===== src/rtl/mem_bus_arbiter_pkg.sv =====
// Shared types and constants for the memory bus arbiter: FSM states, bus owners,
// the NOP returned for illegal fetches and the IO window helper.
package bus_arb_pkg;

   typedef enum logic [1:0] {IDLE, MEM, IO, RESP} state_t;
   typedef enum logic {FETCH, DATA} owner_t;

   localparam logic [31:0] NOP_INSTR       = 32'h0000_0013;
   localparam logic [31:0] DEFAULT_IO_BASE = 32'hFFFF_FFF0;

   // The IO window is 16 bytes, so only the upper 28 address bits take part.
   function automatic logic inIoWindow(input logic [27:0] addrHi, input logic [27:0] baseHi);
      return addrHi == baseHi;
   endfunction

endpackage


===== src/rtl/mem_bus_arbiter_timeout_ctr.sv =====
// Counts busy cycles of a memory access; expired_o flags the busy cycle that
// reaches TIMEOUT_CYCLES so the arbiter can abort in that same cycle.
module bus_timeout_ctr #(
   parameter int TIMEOUT_CYCLES = 255
) (
   input  logic clk,
   input  logic nrst,
   input  logic clear_i,
   input  logic en_i,
   output logic expired_o
);

   logic [7:0] count_q, count_d;

   always_comb begin
      count_d = count_q;
      if (clear_i) begin
         count_d = '0;
      end else if (en_i) begin
         count_d = count_q + 8'd1;
      end
   end

   always_ff @(posedge clk or negedge nrst) begin
      if (!nrst) begin
         count_q <= '0;
      end else begin
         count_q <= count_d;
      end
   end

   assign expired_o = en_i && (count_q == 8'(TIMEOUT_CYCLES - 1));

endmodule


===== src/rtl/mem_bus_arbiter.sv =====
// Arbitrates the data-memory bus between fetch and load/store, diverts the IO
// window to the IO register block, and handles busy wait states and timeouts.
module mem_bus_arbiter
   import bus_arb_pkg::*;
#(
   parameter int          TIMEOUT_CYCLES = 255,
   parameter logic [31:0] IO_BASE        = DEFAULT_IO_BASE
) (
   input  logic        clk,
   input  logic        nrst,
   input  logic        if_req,
   input  logic [31:0] if_addr,
   output logic [31:0] if_rdata,
   output logic        if_done,
   input  logic        d_read,
   input  logic        d_write,
   input  logic [31:0] d_addr,
   input  logic [31:0] d_wdata,
   output logic [31:0] d_rdata,
   output logic        d_done,
   output logic        mem_read,
   output logic        mem_write,
   output logic [31:0] mem_addr,
   output logic [31:0] mem_wdata,
   input  logic [31:0] mem_rdata,
   input  logic        mem_busy,
   output logic        io_read,
   output logic        io_write,
   output logic [1:0]  io_addr,
   output logic [31:0] io_wdata,
   input  logic [31:0] io_rdata,
   output logic        bus_err
);

   state_t      state_q, state_d;
   owner_t      owner_q, owner_d;
   owner_t      last_grant_q, last_grant_d;
   logic        write_q, write_d;
   logic [31:0] addr_q, addr_d;
   logic [31:0] wdata_q, wdata_d;
   logic        mem_read_q, mem_read_d;
   logic        mem_write_q, mem_write_d;
   logic        io_read_q, io_read_d;
   logic        io_write_q, io_write_d;
   logic        if_done_q, if_done_d;
   logic        d_done_q, d_done_d;
   logic        bus_err_q, bus_err_d;
   logic [31:0] if_rdata_q, if_rdata_d;
   logic [31:0] d_rdata_q, d_rdata_d;

   logic        finish;
   logic        finishErr;
   logic [31:0] finishData;
   logic        dataPending;
   logic        tmoExpired;

   bus_timeout_ctr #(
      .TIMEOUT_CYCLES(TIMEOUT_CYCLES)
   ) u_timeout (
      .clk      (clk),
      .nrst     (nrst),
      .clear_i  (state_q != MEM),
      .en_i     ((state_q == MEM) && mem_busy),
      .expired_o(tmoExpired)
   );

   assign dataPending = d_read || d_write;

   always_comb begin
      state_d      = state_q;
      owner_d      = owner_q;
      last_grant_d = last_grant_q;
      write_d      = write_q;
      addr_d       = addr_q;
      wdata_d      = wdata_q;
      mem_read_d   = mem_read_q;
      mem_write_d  = mem_write_q;
      io_read_d    = 1'b0;
      io_write_d   = 1'b0;
      if_done_d    = 1'b0;
      d_done_d     = 1'b0;
      bus_err_d    = 1'b0;
      if_rdata_d   = if_rdata_q;
      d_rdata_d    = d_rdata_q;
      finish       = 1'b0;
      finishErr    = 1'b0;
      finishData   = '0;

      unique case (state_q)
         IDLE: begin
            // On a conflict the requester that did not win last time is served.
            if (dataPending && (!if_req || last_grant_q == FETCH)) begin
               owner_d = DATA;
               addr_d  = d_addr;
               wdata_d = d_wdata;
               write_d = d_write;
               if (inIoWindow(d_addr[31:4], IO_BASE[31:4])) begin
                  state_d    = IO;
                  io_read_d  = !d_write;
                  io_write_d = d_write;
               end else begin
                  state_d     = MEM;
                  mem_read_d  = !d_write;
                  mem_write_d = d_write;
               end
            end else if (if_req) begin
               owner_d = FETCH;
               addr_d  = if_addr;
               wdata_d = '0;
               write_d = 1'b0;
               if (inIoWindow(if_addr[31:4], IO_BASE[31:4])) begin
                  state_d    = RESP;
                  if_done_d  = 1'b1;
                  if_rdata_d = NOP_INSTR;
                  bus_err_d  = 1'b1;
               end else begin
                  state_d    = MEM;
                  mem_read_d = 1'b1;
               end
            end
         end
         MEM: begin
            if (!mem_busy) begin
               finish     = 1'b1;
               finishData = mem_rdata;
            end else if (tmoExpired) begin
               finish    = 1'b1;
               finishErr = 1'b1;
            end
         end
         IO: begin
            finish     = 1'b1;
            finishData = io_rdata;
         end
         RESP: begin
            last_grant_d = owner_q;
            state_d      = IDLE;
         end
         default: state_d = IDLE;
      endcase

      // Completion is registered so done, rdata and bus_err appear together in RESP.
      if (finish) begin
         state_d     = RESP;
         mem_read_d  = 1'b0;
         mem_write_d = 1'b0;
         bus_err_d   = finishErr;
         if (owner_q == DATA) begin
            d_done_d = 1'b1;
            if (!write_q) begin
               d_rdata_d = finishData;
            end
         end else begin
            if_done_d  = 1'b1;
            if_rdata_d = finishData;
         end
      end
   end

   always_ff @(posedge clk or negedge nrst) begin
      if (!nrst) begin
         state_q      <= IDLE;
         owner_q      <= FETCH;
         last_grant_q <= FETCH;
         write_q      <= 1'b0;
         addr_q       <= '0;
         wdata_q      <= '0;
         mem_read_q   <= 1'b0;
         mem_write_q  <= 1'b0;
         io_read_q    <= 1'b0;
         io_write_q   <= 1'b0;
         if_done_q    <= 1'b0;
         d_done_q     <= 1'b0;
         bus_err_q    <= 1'b0;
         if_rdata_q   <= '0;
         d_rdata_q    <= '0;
      end else begin
         state_q      <= state_d;
         owner_q      <= owner_d;
         last_grant_q <= last_grant_d;
         write_q      <= write_d;
         addr_q       <= addr_d;
         wdata_q      <= wdata_d;
         mem_read_q   <= mem_read_d;
         mem_write_q  <= mem_write_d;
         io_read_q    <= io_read_d;
         io_write_q   <= io_write_d;
         if_done_q    <= if_done_d;
         d_done_q     <= d_done_d;
         bus_err_q    <= bus_err_d;
         if_rdata_q   <= if_rdata_d;
         d_rdata_q    <= d_rdata_d;
      end
   end

   assign mem_read  = mem_read_q;
   assign mem_write = mem_write_q;
   assign mem_addr  = addr_q;
   assign mem_wdata = wdata_q;
   assign io_read   = io_read_q;
   assign io_write  = io_write_q;
   assign io_addr   = addr_q[3:2];
   assign io_wdata  = wdata_q;
   assign if_done   = if_done_q;
   assign d_done    = d_done_q;
   assign if_rdata  = if_rdata_q;
   assign d_rdata   = d_rdata_q;
   assign bus_err   = bus_err_q;

endmodule


===== config.mk =====
export PLATFORM = ihp-sg13g2
export DESIGN_NAME = mem_bus_arbiter
export DESIGN_NICKNAME = d
export VERILOG_FILES = /design/src/rtl/mem_bus_arbiter_pkg.sv /design/src/rtl/mem_bus_arbiter_timeout_ctr.sv /design/src/rtl/mem_bus_arbiter.sv
export SDC_FILE = /design/constraint.sdc
export NUM_CORES = 1
export LEC_CHECK = 0
export BUFFER_PORTS_ARGS = -buffer_cell sg13g2_buf_2
export CORE_ASPECT_RATIO = 1.4
export CORE_MARGIN = 20
export CORE_UTILIZATION = 44
export DETAILED_ROUTE_END_ITERATION = 6
export GPL_ROUTABILITY_DRIVEN = 0
export PLACE_DENSITY_LB_ADDON = 0.3
export SLEW_MARGIN = 15
export SYNTH_ARGS = -nofsm -noshare
export SYNTH_HDL_FRONTEND = slang
export SYNTH_SLANG_ARGS = --single-unit
export TNS_END_PERCENT = 50

===== constraint.sdc =====
create_clock -name clk -period 1.3 [get_ports clk]
set_input_delay 0.13 -clock clk [delete_from_list [all_inputs] [get_ports clk]]
set_output_delay 0.13 -clock clk [all_outputs]
set_load 0.01 [all_outputs]

===== ihp-sg13g2_excerpts/config.mk =====
# From ihp-sg13g2/config.mk (excerpt)
# A value set with ?= is a default, which the design's own settings replace.
export DONT_USE_CELLS += \
sg13g2_lgcp_1 \
sg13g2_sighold \
sg13g2_slgcp_1 \
sg13g2_dfrbp_2
export IO_PLACER_V ?= Metal2
export IO_PLACER_H ?= Metal3
export MIN_ROUTING_LAYER    ?= Metal2
export MAX_ROUTING_LAYER    ?= Metal5

===== ihp-sg13g2_excerpts/tech.lef =====
# From ihp-sg13g2/lef/sg13g2_tech.lef (excerpt)
LAYER Metal1
  TYPE ROUTING ;
  DIRECTION HORIZONTAL ;
  PITCH 0.42 ;
  WIDTH 0.16 ;
END Metal1
LAYER Metal2
  TYPE ROUTING ;
  DIRECTION VERTICAL ;
  PITCH 0.48 ;
  WIDTH 0.20 ;
END Metal2
LAYER Metal3
  TYPE ROUTING ;
  DIRECTION HORIZONTAL ;
  PITCH 0.42 ;
  WIDTH 0.20 ;
END Metal3
LAYER Metal4
  TYPE ROUTING ;
  DIRECTION VERTICAL ;
  PITCH 0.48 ;
  WIDTH 0.20 ;
END Metal4
LAYER Metal5
  TYPE ROUTING ;
  DIRECTION HORIZONTAL ;
  PITCH 0.42 ;
  WIDTH 0.20 ;
END Metal5
# From ihp-sg13g2/lef/sg13g2_stdcell.lef (excerpt)
SITE CoreSite
  CLASS CORE ;
  SIZE 0.48 BY 3.78 ;
END CoreSite

===== ihp-sg13g2_excerpts/setRC.tcl =====
# From ihp-sg13g2/setRC.tcl (excerpt)
# kohm/um and pF/um, for estimates until the routed wires are extracted.
set_layer_rc -layer Metal2 -resistance 2.53519E-03 -capacitance 1.69121E-04
set_layer_rc -layer Metal3 -resistance 1.54329E-03 -capacitance 1.82832E-04
set_layer_rc -layer Metal4 -resistance 6.31424E-04 -capacitance 1.66454E-04
set_layer_rc -layer Metal5 -resistance 6.84051E-04 -capacitance 8.57431E-05
set_wire_rc -signal -resistance 2.07259E-03 -capacitance 1.73072E-04
set_wire_rc -clock -resistance 2.48603E-03 -capacitance 1.44812E-04

===== ihp-sg13g2_excerpts/cells.lib =====
/* Parts of the Liberty data used for synthesis and timing (excerpt, values as in the source).
   Cells: for some kinds of gate, the type with the most instances after synthesis (run 1). It also
   covers part of the worst setup path after synthesis (run 1). Delay tables are given for some arcs
   of that path. The other tables are samples, cut to their first index points. Other cells,
   attributes and tables are omitted. */
/* ihp-sg13g2/lib/sg13g2_stdcell_typ_1p20V_25C.lib */
library (sg13g2_stdcell_typ_1p20V_25C) {
  delay_model : table_lookup;
  capacitive_load_unit (1,pf);
  leakage_power_unit : "1pW";
  time_unit : "1ns";
  voltage_unit : "1V";
  nom_temperature : 25;
  nom_voltage : 1.2;
  operating_conditions (sg13g2_stdcell_typ_1p20V_25C) {
    process : 1;
    temperature : 25;
    voltage : 1.2;
  }
  lu_table_template (TIMING_DELAY_7x7ds1) {
    variable_1 : input_net_transition;
    variable_2 : total_output_net_capacitance;
  }
  power_lut_template (passive_POWER_7x1ds1) {
    variable_1 : input_transition_time;
  }
  cell (sg13g2_a22oi_1) {
    area : 10.8486;
    cell_leakage_power : 138.865;
    pin (Y) {
      direction : "output";
      function : "!((A1*A2)+(B1*B2))";
    }
    pin (A1) {
      direction : "input";
      capacitance : 0.00310361;
    }
    pin (A2) {
      direction : "input";
      capacitance : 0.00309569;
    }
    pin (B1) {
      direction : "input";
      capacitance : 0.00303787;
    }
    pin (B2) {
      direction : "input";
      capacitance : 0.00301539;
    }
  }
  cell (sg13g2_buf_1) {
    area : 7.2576;
    cell_leakage_power : 110.317;
    pin (X) {
      direction : "output";
      function : "A";
    }
    pin (A) {
      direction : "input";
      capacitance : 0.00226339;
    }
  }
  cell (sg13g2_buf_8) {
    area : 23.5872;
    pin (X) {
      direction : "output";
      function : "A";
      timing () {
        related_pin : "A";
        timing_sense : positive_unate;
        timing_type : combinational;
        cell_fall (TIMING_DELAY_7x7ds1) {
          index_1 ("0.0186, 0.0966, 0.174, 0.3294, 0.6408, 1.263, 2.5074");
          index_2 ("0.001, 0.1872, 0.312, 0.5184, 0.864, 1.44, 2.4");
          values ( \
            "0.0630408, 0.128584, 0.164302, 0.222447, 0.319423, 0.480942, 0.749679", \
            "0.100198, 0.166951, 0.202729, 0.260967, 0.357986, 0.519298, 0.787991", \
            "0.124937, 0.193854, 0.229647, 0.287936, 0.384826, 0.546217, 0.814808", \
            "0.160674, 0.234479, 0.270332, 0.328381, 0.425315, 0.58644, 0.855168", \
            "0.209615, 0.292884, 0.329405, 0.386781, 0.483137, 0.643491, 0.912004", \
            "0.270826, 0.368124, 0.405768, 0.465241, 0.5607, 0.720198, 0.98756", \
            "0.347584, 0.465706, 0.509064, 0.569767, 0.666411, 0.82741, 1.09411" \
          );
        }
      }
    }
    pin (A) {
      direction : "input";
      capacitance : 0.00856578;
    }
  }
  cell (sg13g2_dfrbpq_1) {
    area : 48.9888;
    cell_leakage_power : 510.516;
    pin (Q) {
      direction : "output";
      function : "IQ";
    }
    pin (CLK) {
      direction : "input";
      capacitance : 0.00276968;
      internal_power () {
        rise_power (passive_POWER_7x1ds1) {
          index_1 ("0.0186, 0.0966");
          values ( \
            "0.0110468, 0.0106605" \
          );
        }
      }
    }
    pin (D) {
      direction : "input";
      capacitance : 0.00141962;
    }
    pin (RESET_B) {
      direction : "input";
      capacitance : 0.00508666;
    }
    ff (IQ,IQN) {
      clear : "RESET_B'";
      clocked_on : "CLK";
      next_state : "D";
    }
  }
  cell (sg13g2_inv_1) {
    area : 5.4432;
    cell_leakage_power : 63.0032;
    pin (Y) {
      direction : "output";
      function : "!(A)";
    }
    pin (A) {
      direction : "input";
      capacitance : 0.00286745;
    }
  }
  cell (sg13g2_mux2_1) {
    area : 18.144;
    cell_leakage_power : 246.339;
    pin (X) {
      direction : "output";
      function : "(!S*A0)+(S*A1)";
    }
    pin (A0) {
      direction : "input";
      capacitance : 0.00278055;
    }
    pin (A1) {
      direction : "input";
      capacitance : 0.00288461;
    }
    pin (S) {
      direction : "input";
      capacitance : 0.00505031;
    }
  }
  cell (sg13g2_nand4_1) {
    area : 10.8864;
    pin (Y) {
      direction : "output";
      function : "!(A*B*C*D)";
      timing () {
        related_pin : "D";
        timing_sense : negative_unate;
        timing_type : combinational;
        cell_fall (TIMING_DELAY_7x7ds1) {
          index_1 ("0.0186, 0.0966, 0.174, 0.3294, 0.6408, 1.263, 2.5074");
          index_2 ("0.001, 0.0234, 0.039, 0.0648, 0.108, 0.18, 0.3");
          values ( \
            "0.0829563, 0.26089, 0.383439, 0.585524, 0.924268, 1.4886, 2.429", \
            "0.108794, 0.289985, 0.412895, 0.615797, 0.954387, 1.51909, 2.45905", \
            "0.1265, 0.313436, 0.436884, 0.639755, 0.978807, 1.54337, 2.48389", \
            "0.15249, 0.354015, 0.480567, 0.684932, 1.02435, 1.58912, 2.53059", \
            "0.187634, 0.422377, 0.557601, 0.77073, 1.11463, 1.68012, 2.62139", \
            "0.228723, 0.531543, 0.685669, 0.918641, 1.28188, 1.86062, 2.80524", \
            "0.284925, 0.693449, 0.885356, 1.15815, 1.56272, 2.18255, 3.1595" \
          );
        }
      }
    }
    pin (A) {
      direction : "input";
      capacitance : 0.00287103;
    }
    pin (B) {
      direction : "input";
      capacitance : 0.00301034;
    }
    pin (C) {
      direction : "input";
      capacitance : 0.00302907;
    }
    pin (D) {
      direction : "input";
      capacitance : 0.00299934;
    }
  }
  cell (sg13g2_or4_1) {
    area : 14.5152;
    pin (X) {
      direction : "output";
      function : "(A+B+C+D)";
      timing () {
        related_pin : "C";
        timing_sense : positive_unate;
        timing_type : combinational;
        cell_fall (TIMING_DELAY_7x7ds1) {
          index_1 ("0.0186, 0.0966, 0.174, 0.3294, 0.6408, 1.263, 2.5074");
          index_2 ("0.001, 0.0234, 0.039, 0.0648, 0.108, 0.18, 0.3");
          values ( \
            "0.166238, 0.252877, 0.294672, 0.356589, 0.454799, 0.615515, 0.882243", \
            "0.191865, 0.279143, 0.320768, 0.382448, 0.481033, 0.642073, 0.908289", \
            "0.213231, 0.301363, 0.343039, 0.405562, 0.50387, 0.664672, 0.931329", \
            "0.247228, 0.338341, 0.380683, 0.443769, 0.542969, 0.704174, 0.971078", \
            "0.297217, 0.393971, 0.437515, 0.501449, 0.600507, 0.762731, 1.03029", \
            "0.365647, 0.474943, 0.520786, 0.586176, 0.686071, 0.84759, 1.11574", \
            "0.463388, 0.592386, 0.643482, 0.712625, 0.816076, 0.978397, 1.24595" \
          );
        }
      }
    }
    pin (A) {
      direction : "input";
      capacitance : 0.00258785;
    }
    pin (B) {
      direction : "input";
      capacitance : 0.00249715;
    }
    pin (C) {
      direction : "input";
      capacitance : 0.00246439;
    }
    pin (D) {
      direction : "input";
      capacitance : 0.00238229;
    }
  }
}

# Use of the excerpt's cells after synthesis (run 1)
[synth_cells_by_type]
columns = ["cell_type", "n", "total_area_um2"]
rows = [
  ["dfrbpq_1", 148, 7250.3],
  ["mux2_1", 97, 1760.0],
  ["inv_1", 71, 386.5],
  ["a22oi_1", 68, 737.7],
  ["buf_1", 60, 435.5],
  ["nand4_1", 16, 174.2],
  ["buf_8", 3, 70.8],
  ["or4_1", 2, 29.0],
  ["other types (21)", 144, 1431.6],
  ["total", 609, 12275.5],
]

# Slew, load and delay along the worst setup path after synthesis (run 1)
# OpenSTA, ideal clock, no wires.
[synth_path_start]
kind = "register to register"
launch_clock_arrival_ns = 0.0000
[synth_path_arcs]
columns = ["cell_type", "pins", "edges", "input_transition_ns", "output_load_pF", "cell_delay_ns", "t_out_ns"]
rows = [
  ["dfrbpq_1", "CLK->Q", "rise->rise", 0.0000, 0.0180, 0.1966, 0.1966],
  ["nand4_1", "D->Y", "rise->fall", 0.0822, 0.0053, 0.1384, 0.3350],
  ["or4_1", "C->X", "fall->fall", 0.0988, 0.0112, 0.2321, 0.5671],
  ["a221oi_1", "B1->Y", "fall->rise", 0.0682, 0.0150, 0.2392, 0.8064],
  ["a21oi_2", "B1->Y", "rise->fall", 0.2540, 0.0336, 0.1448, 0.9512],
  ["buf_8", "A->X", "fall->fall", 0.1464, 0.0285, 0.1262, 1.0774],
  ["a21o_1", "A2->X", "fall->fall", 0.0311, 0.0014, 0.1068, 1.1842],
]
[synth_path_end]
t_arrival_ns = 1.1842
t_required_ns = 1.1811
path_slack_ns = -0.0031

==> impl_results.md, run 1 <==
- Layout net count: 1,217
- Slew margin rel.: 0.8867
- R2R setup slack: 0.05 ns
- Layout area overhead: 45.50%
- Period utilization: 0.9639
- Main combinational cell family by area after synthesis: multiplexers
- Storage cell area: between 7000 and 8000 µm²
- Peak Freq: 0.7981 GHz
- Placed Instances: 961
- Crit Path Class: flip-flop to flip-flop
- First-pass GRT wire length: 47,620 µm
- Violated checks: fanout limit
- I/O Pins: 335
- Multi-input logic area: 4048 µm²
- Synth top cells by count: dfrbpq_1, mux2_1, inv_1, a22oi_1, buf_1
- Status: complete, but fails checks
- Pin count of the biggest net entering global routing: 17
- Core ar.: approximately 27,000 µm²
- Pins over their fanout limit: 1
- Worst setup slack after layout: 0.04699 ns
- Number of global-route vias before repair: 6,219
- Global-route usage over all layers: 0.09852
- Final setup vio count: 0
- Pwr Density: 1143 nW/µm²
- Grt ovf: 0
- Placement Setup Slack: -0.01609 ns
- Post-Syn Instances: 609
- Deepest clock path buffer count: 3
- DRT Wirelength: 32,270 µm
- Slew Limit Fails: 0
- CP arrival: 1.49 ns
- Num CTS Buffers: 49
- DR vias: 5,932
- Vias per cell: 5.591
- Simple-gate portion of the synthesized area: 0.07228
- Crit path cell chain: nand4_1 > or4_1 > a221oi_1 > a21oi_2 > buf_8 > buf_16 > a21o_1
- Clock transition at path regs: 0.02 ns
- Register area share after synthesis: 0.5906
- Post-synth top area share: 0.5906
- Synth area leaders: dfrbpq_1, mux2_1, a22oi_1, buf_1, a21o_1
- Crit path launch type: flip-flop
- Hold Slack: ~0.019 ns
- Hold WC Path Type: input port to flip-flop
- Die area: roughly 43,000 µm²
- Clock sinks: 148
- Initial DRC Count: 286
- ANT cells: 0
- Slowest-stage cell, CP: or4_1
- CP peak stage delay: 0.22 ns
- Required time worst endpoint: approximately 1.5 ns
- Crit path time final: 1.253 ns
- DRC: 0
- CTS tree: built
- Worst vdd ir: 22.66 mV
- Synthesized area: between 10,000 and 15,000 µm²
- Wire per inst: roughly 30 µm
- Worst-Margin Slew: ~0.28 ns
- Area leader, netlist: dfrbpq_1
- Row Count: a little over 50
- Synth Flop Type: dfrbpq_1
- Share of layout cells above drive strength 1: 0.3996
- Initial antenna violation count: 0
- CP endpoint kind: flip-flop
- Clk_skew: ~0.0065 ns
- XOR/XNOR Fraction of Synth Area: 0.009460
- Cell variety after synth: 29
- Warnings from Yosys: 1
- Most frequent cell after synthesis: dfrbpq_1
- Static leakage: approximately 740 nW
- Fillers: 1,262
- Root Buffer: buf_8
- Die H: 237.7 µm
- Number of port buffers: 334
- N_taps: 0
- First drt pass iteration count: 4
- Core Util, Final: 0.6589
- Clk Latency, worst-skew pair: 0.36 ns
- Routed Antenna Nets: 0
- Worst Path Max Fanout: 8
- RSZ-0062 raised after global routing: yes
- Compound-Gate Fraction of Synth Area: 0.1041
- Initial core utilization: 0.4529
- Max-cap violations: 0
- Final HPWL DP: around 26,000 µm
- Final non-filler cell total: about 1,100
- Total power: 20.41 mW
- Hold Vio Cnt, Final: 0
- Seq cells post-synth: 148
- Mux cell area share after synthesis: 0.1434
- Mean Syn Cell Area: 20.16 µm²
- Die X: 181.2 µm
- H-tree lvl count: 5
- Post-Syn Nets: approximately 780
[cells in the final DEF (no fill, tap or decap)]
master	instances
buf_2	350
dfrbpq_1	146
mux2_1	97
inv_1	83
a22oi_1	68
buf_1	61
buf_8	47
nor2_1	45
dlygate4sd3_1	34
a21o_1	32
buf_16	17
nand4_1	16
nand2_1	8
a21oi_1	6
and2_1	4
o21ai_1	4
xnor2_1	4
xor2_1	4
buf_4	4
or2_1	3
nand2b_1	3
nor2b_1	3
nand3_1	3
nand3b_1	3
or4_1	2
a221oi_1	2
nor4_1	2
and4_1	2
and3_1	2
dfrbpq_2	2
nor4_2	1
a21oi_2	1
or2_2	1
nand2_2	1
[path summary, 6_finish.rpt]
check,end,cells after the start,startpoint
hold / removal,u_timeout.count_q[0],3,mem_busy
setup reg to reg,if_rdata[26],7,u_timeout.count_q[3]
hold reg to reg,write_q,2,write_q
min in group asynchronous,mem_addr[2],1,nrst
max in group asynchronous,mem_addr[8],3,nrst
setup / recovery,if_rdata[26],7,u_timeout.count_q[3]
[worst max-delay path: cells and delay by family, from the launching register on]
| family | cells | cell delay [ns] |
|---|---|---|
| flip-flops | 1 | 0.19 |
| AND/OR/NAND/NOR | 2 | 0.37 |
| buffers and inverters | 2 | 0.19 |
| AO/OA/AOI/OAI | 3 | 0.39 |
[power breakdown]
group / internal, mW / total (mW) / switching (mW)
Clock: 3.67 / 5.24 / 1.57
Combinational: 3.08 / 5.79 / 2.70
Sequential: 8.70 / 9.39 / 0.689
[per-stage QoR]
stage	setup TNS, ns	cell area (µm²)
after floorplan	0	12280
after global placement	-0.3389	15660
after detailed placement	-0.2278	15660
after CTS	0	17800
after global routing	-0.8705	17860
final	0	17860
[final cells by class]
cell class,instances,share of cell area
clock buffers,49,0.08420
flip-flops and latches,148,0.4061
inverters,71,0.02163
repair buffers,464,0.2579
multi-input cells,317,0.2266
clock inverters,12,0.003656
[what timing repair did]
action | in CTS | in global routing
hold endpoints to repair | 36 | 0
setup buffers | 1 | 4
pin swaps | 1 | 7
endpoints found under the setup margin | 27 | 89
resized for setup | 0 | 6
hold buffers | 34 | 0
[state kept, by name, summed over array words and instances, names as in the netlist, 2 cells and up]
signal,flops
if_rdata,32
mem_addr,32
u_timeout.count_q,8
io_wdata,32
state_q,2
d_rdata,32
[kinds of logic after synthesis]
family,count (synthesis)
AO/OA/AOI/OAI,113
XOR/XNOR,8
buffers and inverters,144
flip-flops,148
multiplexers,97
AND/OR/NAND/NOR,99
[routing by layer]
| layer | GRT usage | share of wire | wire length [µm] |
|---|---|---|---|
| Metal5 | 0 | 0 | 0 |
| Metal4 | 0.0005153 | 0.019 | 600 |
| Metal3 | 0.1647 | 0.48 | 15420 |
| Metal2 | 0.2360 | 0.50 | 16250 |
Power figures use the tool's default switching activity.
==> run 2, diff against run 1 <==
--- a/config.mk
+++ b/config.mk
@@ -15,5 +15,6 @@
 export SLEW_MARGIN = 15
 export SYNTH_ARGS = -nofsm -noshare
 export SYNTH_HDL_FRONTEND = slang
+export SYNTH_HIERARCHICAL = 1
 export SYNTH_SLANG_ARGS = --single-unit
 export TNS_END_PERCENT = 50
==> constraint.sdc (replaced) <==
create_clock -name clk -period 1.3 [get_ports clk]
set_input_delay 0.13 -clock clk [delete_from_list [all_inputs] [get_ports clk]]
set_output_delay 0.13 -clock clk [all_outputs]
set_load 0.02 [all_outputs]
==> impl_results.md, run 2 <==
- Status: complete, but fails checks
- Violated checks: fanout limit, setup timing
- First-pass GRT wire length: 49,420 µm (+3.8%)
- Max-cap violations: 0 (unchanged)
- Worst-Margin Slew: 0.3095 ns (+0.02547 ns)
- ANT cells: 0 (unchanged)
- Synth area leaders: dfrbpq_1, mux2_1, a22oi_1, a21o_1, o21ai_1
- FF-to-FF Start: state_q[0]
- Deepest clock path buffer count: 3 (unchanged)
- Core ar.: 26,930 µm² (-0.68%)
- DR vias: 6,229 (+5.0%)
- Period utilization: 1.134 (+0.1698)
- Number of port buffers: 334 (unchanged)
- Hold Vio Cnt, Final: 0 (unchanged)
- Crit path from: state_q[0]
- Die H: 236.3 µm (-0.55%)
- Initial antenna violation count: 0 (unchanged)
- DRC: 0 (unchanged)
- Clock transition at path regs: 0.03 ns (about the same)
- Synth top cells by count: dfrbpq_1, a22oi_1, mux2_1, buf_1, nand2_1
- Grt ovf: 0 (unchanged)
- Final setup vio count: 66 (+66)
- I/O Pins: 335 (unchanged)
- Vias per cell: 5.652 (+1.1%)
- Worst setup slack after layout: -0.1738 ns (-0.2208 ns)
- Crit path time final: 1.474 ns (+0.2208 ns)
- Placed Area: 15,700 µm² (+0.25%)
- Post-synth top area share: 0.5985 (+0.007871)
- Crit Path Class: flip-flop to flip-flop
- DRT Wirelength: 33,850 µm (+4.9%)
- CP arrival: 1.72 ns (+0.23 ns)
- Setup TNS: -8.447 ns (-8.447 ns)
- Peak Freq: 0.6785 GHz (-15%)
- Clock sinks: 148 (unchanged)
- Mean Syn Cell Area: 19.90 µm² (-1.3%)
- Storage cell area: 7252 µm² (about the same)
- Layout area overhead: 50.81%
- Commonest cells after routing, fill and taps aside: buf_2, dfrbpq_1, buf_1, a22oi_1, mux2_1
- Static leakage: 716.7 nW (-3.6%)
- Wire per inst: 30.71 µm (+1.0%)
- Crit path launch type: flip-flop
- Placed Instances: 996 (+3.6%)
- Clk_skew: 0.004010 ns (-0.002466 ns)
- Die area: 42,600 µm² (-1.1%)
- Clk Latency, worst-skew pair: 0.36 ns (about the same)
- Share of layout cells above drive strength 1: 0.4356 (+0.03595)
- Routed Antenna Nets: 0 (unchanged)
- Cell variety after synth: 31 (+6.9%)
- Synthesized area: 12,120 µm² (-1.3%)
- CP endpoint kind: flip-flop
- Placement Setup Slack: -0.1630 ns (-0.1469 ns)
- Number of global-route vias before repair: 6,530 (+5.0%)
- Layout net count: 1,258 (+3.4%)
- Required time worst endpoint: 1.54 ns (about the same)
- Metal4 routed wirelength: 711 µm (+19%)
- Initial DRC Count: 309 (+8.0%)
- First drt pass iteration count: 5 (+1)
- Final non-filler cell total: 1,102 (+3.9%)
- H-tree lvl count: 5 (unchanged)
- Post-Syn Instances: 609 (unchanged)
- Worst vdd ir: 22.89 mV (+1.0%)
- Root Buffer: buf_8
- Register area share after synthesis: 0.5985 (+0.007871)
- CTS tree: built
- Multi-input logic area: 4113 µm² (+1.6%)
- Finished Cell Area: 18,270 µm² (+2.3%)
- Hold WC Path Type: input port to async pin
- Synth Flop Type: dfrbpq_1
- Worst Path Max Fanout: 8 (unchanged)
- Area leader, netlist: dfrbpq_1
- Slew Limit Fails: 0 (unchanged)
- Warnings from Yosys: 4 (+3)
- Commonest non-fill, non-tap cell in the layout: buf_2
- Num CTS Buffers: 49 (unchanged)
- WL Metal2: 17,440 µm (+7.4%)
- Seq cells post-synth: 148 (unchanged)
- Row Count: 51 (unchanged)
- N_taps: 0 (unchanged)
- Final HPWL DP: 26,180 µm (+0.87%)
- Pins over their fanout limit: 1 (unchanged)
- Post-Syn Nets: 775 (unchanged)
- Fillers: 1,213 (-3.9%)
- Pwr Density: 1172 nW/µm² (+2.5%)
- RSZ-0062 raised after global routing: yes
- Slew margin rel.: 0.8766 (-0.01016)
- Die X: 180.3 µm (-0.51%)
- WL Metal3: 15,690 µm (+1.8%)
- Initial core utilization: 0.4500 (-0.002885)
- Global-route usage over all layers: 0.1048 (+0.006253)
- Pin count of the biggest net entering global routing: 17 (unchanged)
- Most frequent cell after synthesis: dfrbpq_1
-- run 2: cell count changes after synthesis, sizes merged, moves of 5 or more --
cell / previous run / this run
o21ai: 4 / 38
inv: 71 / 39
mux2: 97 / 66
or3: 0 / 5
nor2: 45 / 38
nand2: 9 / 44
-- run 2: routing by layer --
metal   global-route usage  up-vias  share of wire
Metal2              0.2612     2891           0.52
Metal3              0.1693      127           0.46
Metal5                   0        -              0
Metal1                   -     3211              -
Metal4                   0        0          0.021
-- run 2: path summary, 6_finish.rpt --
path	endpoint	slack [ns]	depth (start not counted)
worst max-delay path	if_rdata[20]	-0.17	12
worst min register to register	d_rdata[12]	0.28	2
worst max register to register	if_rdata[20]	-0.17	12
min in group clk	mem_addr[2]	0.05	3
worst min-delay path	mem_addr[4]	0.04	1
max in group asynchronous	io_wdata[19]	0.80	3
-- run 2: through the flow --
| stage | total power, mW | hold slack [ns] | utilization |
|---|---|---|---|
| 2_1_floorplan | 12.84 | 0.1887 | - |
| 3_3_place_gp | 15.49 | 0.2703 | 0.5832 |
| 3_5_place_dp | 15.59 | 0.2747 | 0.5832 |
| 4_1_cts | 21.14 | 0.01750 | 0.6690 |
| 5_1_grt | 22.30 | 0.01380 | 0.6786 |
| 6_report | 21.41 | 0.03547 | 0.6786 |
-- run 2: layout make-up --
class | instances | share of cell area
Clock buffer | 49 | 0.08232
Timing Repair Buffer | 504 | 0.2802
Sequential cell | 148 | 0.3969
Clock inverter | 12 | 0.003575
Multi-Input combinational cell | 350 | 0.2251
Inverter | 39 | 0.01192
-- run 2: report_power, final --
part | total, mW | switching (mW) | internal, mW
Sequential | 9.37 | 0.675 | 8.69
Combinational | 6.77 | 3.65 | 3.12
Clock | 5.27 | 1.60 | 3.67
-- run 2: logic make-up (layout without fill, tap and decap cells) --
| group | count (synthesis) | after routing | synth area share |
|---|---|---|---|
| multiplexers | 66 | 66 | 0.09885 |
| AO/OA/AOI/OAI | 146 | 146 | 0.1290 |
| buffers and inverters | 111 | 604 | 0.07324 |
| flip-flops | 148 | 148 | 0.5985 |
| AND/OR/NAND/NOR | 134 | 134 | 0.09556 |
| XOR/XNOR | 4 | 4 | 0.004793 |
-- run 2: worst max-delay path, cell delays in order, from the launching register on --
cell      delay [ns]
dfrbpq_2        0.18
nor2b_2         0.11
and2_2          0.11
nand4_1         0.12
nor3_2          0.10
nand2b_1        0.09
a21o_2          0.13
buf_2           0.08
nand2b_2        0.07
buf_8           0.11
buf_8           0.09
nor2_2          0.06
a21o_1          0.09
-- run 2: what timing repair did --
item,CTS,global route
setup endpoints to repair,65,66
setup buffers,5,5
pin swaps,23,7
hold endpoints to repair,36,0
hold buffers,35,0
gates resized for setup,25,34
==> run 3, diff against run 2 <==
--- a/config.mk
+++ b/config.mk
@@ -7,11 +7,11 @@
 export LEC_CHECK = 0
 export BUFFER_PORTS_ARGS = -buffer_cell sg13g2_buf_2
 export CORE_ASPECT_RATIO = 1.4
-export CORE_MARGIN = 20
 export CORE_UTILIZATION = 44
 export DETAILED_ROUTE_END_ITERATION = 6
 export GPL_ROUTABILITY_DRIVEN = 0
 export PLACE_DENSITY_LB_ADDON = 0.3
+export REMOVE_ABC_BUFFERS = 1
 export SLEW_MARGIN = 15
 export SYNTH_ARGS = -nofsm -noshare
 export SYNTH_HDL_FRONTEND = slang
==> impl_results.md, run 3 (synthesized netlist as in run 2, its figures left out) <==
- Status: complete, but fails checks
- Violated checks: fanout limit, setup timing
- Hold Crit Start: d_addr[1]
- First drt pass iteration count: 5 (unchanged)
- CP peak stage delay: 0.17 ns (about the same)
- Required time worst endpoint: 1.54 ns (about the same)
- Die area: 40,540 µm² (-4.8%)
- Sw Share: 0.2753 (-0.001358)
- Grt ovf: 0 (unchanged)
- Worst-Margin Slew: 0.2480 ns (-0.06143 ns)
- Switch Pwr: 5.895 mW (-0.46%)
- CP arrival: 1.70 ns (-0.02 ns)
- DRT Wirelength: 33,250 µm (-1.8%)
- Placed Area: 15,620 µm² (-0.54%)
- Hold Slack: 0.04715 ns (+0.01169 ns)
- Deepest clock path buffer count: 3 (unchanged)
- Initial DRC Count: 329 (+6.5%)
- Crit Path Class: flip-flop to flip-flop
- Die X: 175.3 µm (-2.8%)
- Hold WC Path Type: input port to flip-flop
- First-pass GRT wire length: 49,280 µm (-0.29%)
- ANT cells: 0 (unchanged)
- Clock transition at path regs: 0.02 ns (about the same)
- Pin count of the biggest net entering global routing: 17 (unchanged)
- Share of layout cells above drive strength 1: 0.4372 (+0.001646)
- Crit path from: state_q[0]
- Num CTS Buffers: 49 (unchanged)
- WL Metal3: 15,580 µm (-0.70%)
- Crit path cell chain: nor2b_2 > and2_1 > nand4_1 > nor3_2 > nand2b_1 > a21o_2 > buf_1 > nand2b_1 > buf_8 > buf_8 > nor2_2 > a21o_1
- Crit path launch type: flip-flop
- Pins over their fanout limit: 1 (unchanged)
- Slew margin rel.: 0.9011 (+0.02450)
- Max-cap violations: 0 (unchanged)
- Layout net count: 1,263 (+0.40%)
- Wire per inst: 30.04 µm (-2.2%)
- Worst path bufs/invs: 3 (unchanged)
- Global-route usage over all layers: 0.1079 (+0.003122)
- Largest delay share family, worst path: simple AND/OR/NAND/NOR gates
- Commonest non-fill, non-tap cell in the layout: buf_2
- Worst setup slack after layout: -0.1619 ns (+0.01189 ns)
- Period utilization: 1.125 (-0.009145)
- Final HPWL DP: 25,700 µm (-1.8%)
- FF-to-FF Start: state_q[0]
- Worst vdd ir: 16.67 mV (-27%)
- Final setup vio count: 71 (+7.6%)
- Number of global-route vias before repair: 6,590 (+0.92%)
- Total power: 21.42 mW (about the same)
- Comb pwr share: 0.316 (about the same)
- Root Buffer: buf_8
- Core ar.: 26,930 µm² (unchanged)
- DRC: 0 (unchanged)
- Peak Freq: 0.6840 GHz (+0.81%)
- Metal4 routed wirelength: 927 µm (+30%)
- Clk Latency, worst-skew pair: 0.36 ns (about the same)
- Number of port buffers: 334 (unchanged)
- Slowest-stage cell, CP: dfrbpq_1
- N_taps: 0 (unchanged)
- CTS tree: built
- Clock network fraction of total power: 0.245 (about the same)
- Initial core utilization: 0.4500 (unchanged)
- I/O Pins: 335 (unchanged)
- Seq pwr share: 0.439 (about the same)
- Commonest cells after routing, fill and taps aside: buf_2, dfrbpq_1, buf_1, a22oi_1, mux2_1
- RSZ-0062 raised after global routing: yes
- Worst Path Max Fanout: 6 (-2)
- Finished Cell Area: 18,360 µm² (+0.47%)
- Initial antenna violation count: 0 (unchanged)
- CP endpoint kind: flip-flop
- Slew Limit Fails: 0 (unchanged)
- Layout area overhead: 51.51%
- Pwr Density: 1167 nW/µm² (-0.44%)
- Hold Vio Cnt, Final: 0 (unchanged)
- Internal power: 15.52 mW (+0.22%)
- Clock sinks: 148 (unchanged)
- Row Count: 51 (unchanged)
- WL Metal2: 16,740 µm (-4.0%)
- Crit path time final: 1.462 ns (-0.01189 ns)
- Routed Antenna Nets: 0 (unchanged)
- DR vias: 6,220 (-0.14%)
- Clk_skew: 0.005502 ns (+0.001492 ns)
- Die H: 231.3 µm (-2.1%)
- Vias per cell: 5.619 (-0.60%)
- H-tree lvl count: 5 (unchanged)
- Static leakage: 704.2 nW (-1.7%)
==> run 3: changes by cell type in the layout (fill, tap and decap cells not counted), sizes merged <==
cell  previous run  this run
buf            518       523
==> run 3: path summary, 6_finish.rpt <==
path                                end  slack, ns  depth (start not counted)
setup / recovery           if_rdata[30]      -0.16                         12
hold / removal              mem_addr[1]       0.05                          3
setup reg to reg           if_rdata[30]      -0.16                         12
hold reg to reg             d_rdata[14]       0.28                          2
max in group asynchronous      io_write       0.81                          4
min in group asynchronous  io_wdata[14]       0.12                          2
==> run 3: power groups by stage <==
stage                     registers [mW]  clock network, mW  logic, mW
after global placement              9.40                  0       6.00
after CTS                           9.39               5.29       6.51
final                               9.40               5.25       6.76
after detailed placement            9.41                  0       6.09
after global routing                9.55               5.51       7.21
after floorplan                     10.5                  0       1.93
==> run 3: timing repair <==
item | 4_1_cts | 5_1_grt
pin swaps | 22 | 10
gates cloned | 0 | 0
hold buffers | 35 | 0
endpoints found under the hold margin | 37 | 0
resized for setup | 42 | 34
setup buffers | 21 | 1
setup endpoints to repair | 65 | 85
==> run 3: layout make-up <==
type	instances	area (µm²)
inverter	39	214.1
clock buffer	49	1504
clock inverter	12	65.32
timing repair buffer	509	5222
fill	1232	8569
sequential	148	7250
multi-input combinational	350	4102
==> run 3: metal layers <==
metal | vias to the layer above | part of all wire | track usage
Metal5 | - | 0.00015 | 0
Metal4 | 2 | 0.028 | 0.002422
Metal2 | 2865 | 0.50 | 0.2619
Metal1 | 3221 | - | -
Metal3 | 132 | 0.47 | 0.1761
==> run 3: tightest hold or removal path, cell delays in order <==
cell,delay (ns)
buf_2,0.05
mux2_1,0.08
mux2_1,0.08
==> run 3: through the flow <==
stage                     setup WS [ns]  instances  TNS, ns  utilization
after floorplan                  -1.517        537   -76.77            -
after global placement         -0.09487        990   -4.834       0.5800
after detailed placement        -0.1504        990   -8.008       0.5800
after CTS                       -0.1217       1107   -6.160       0.6746
after global routing            -0.2504       1107   -15.40       0.6818
final                           -0.1619       1107   -8.495       0.6818
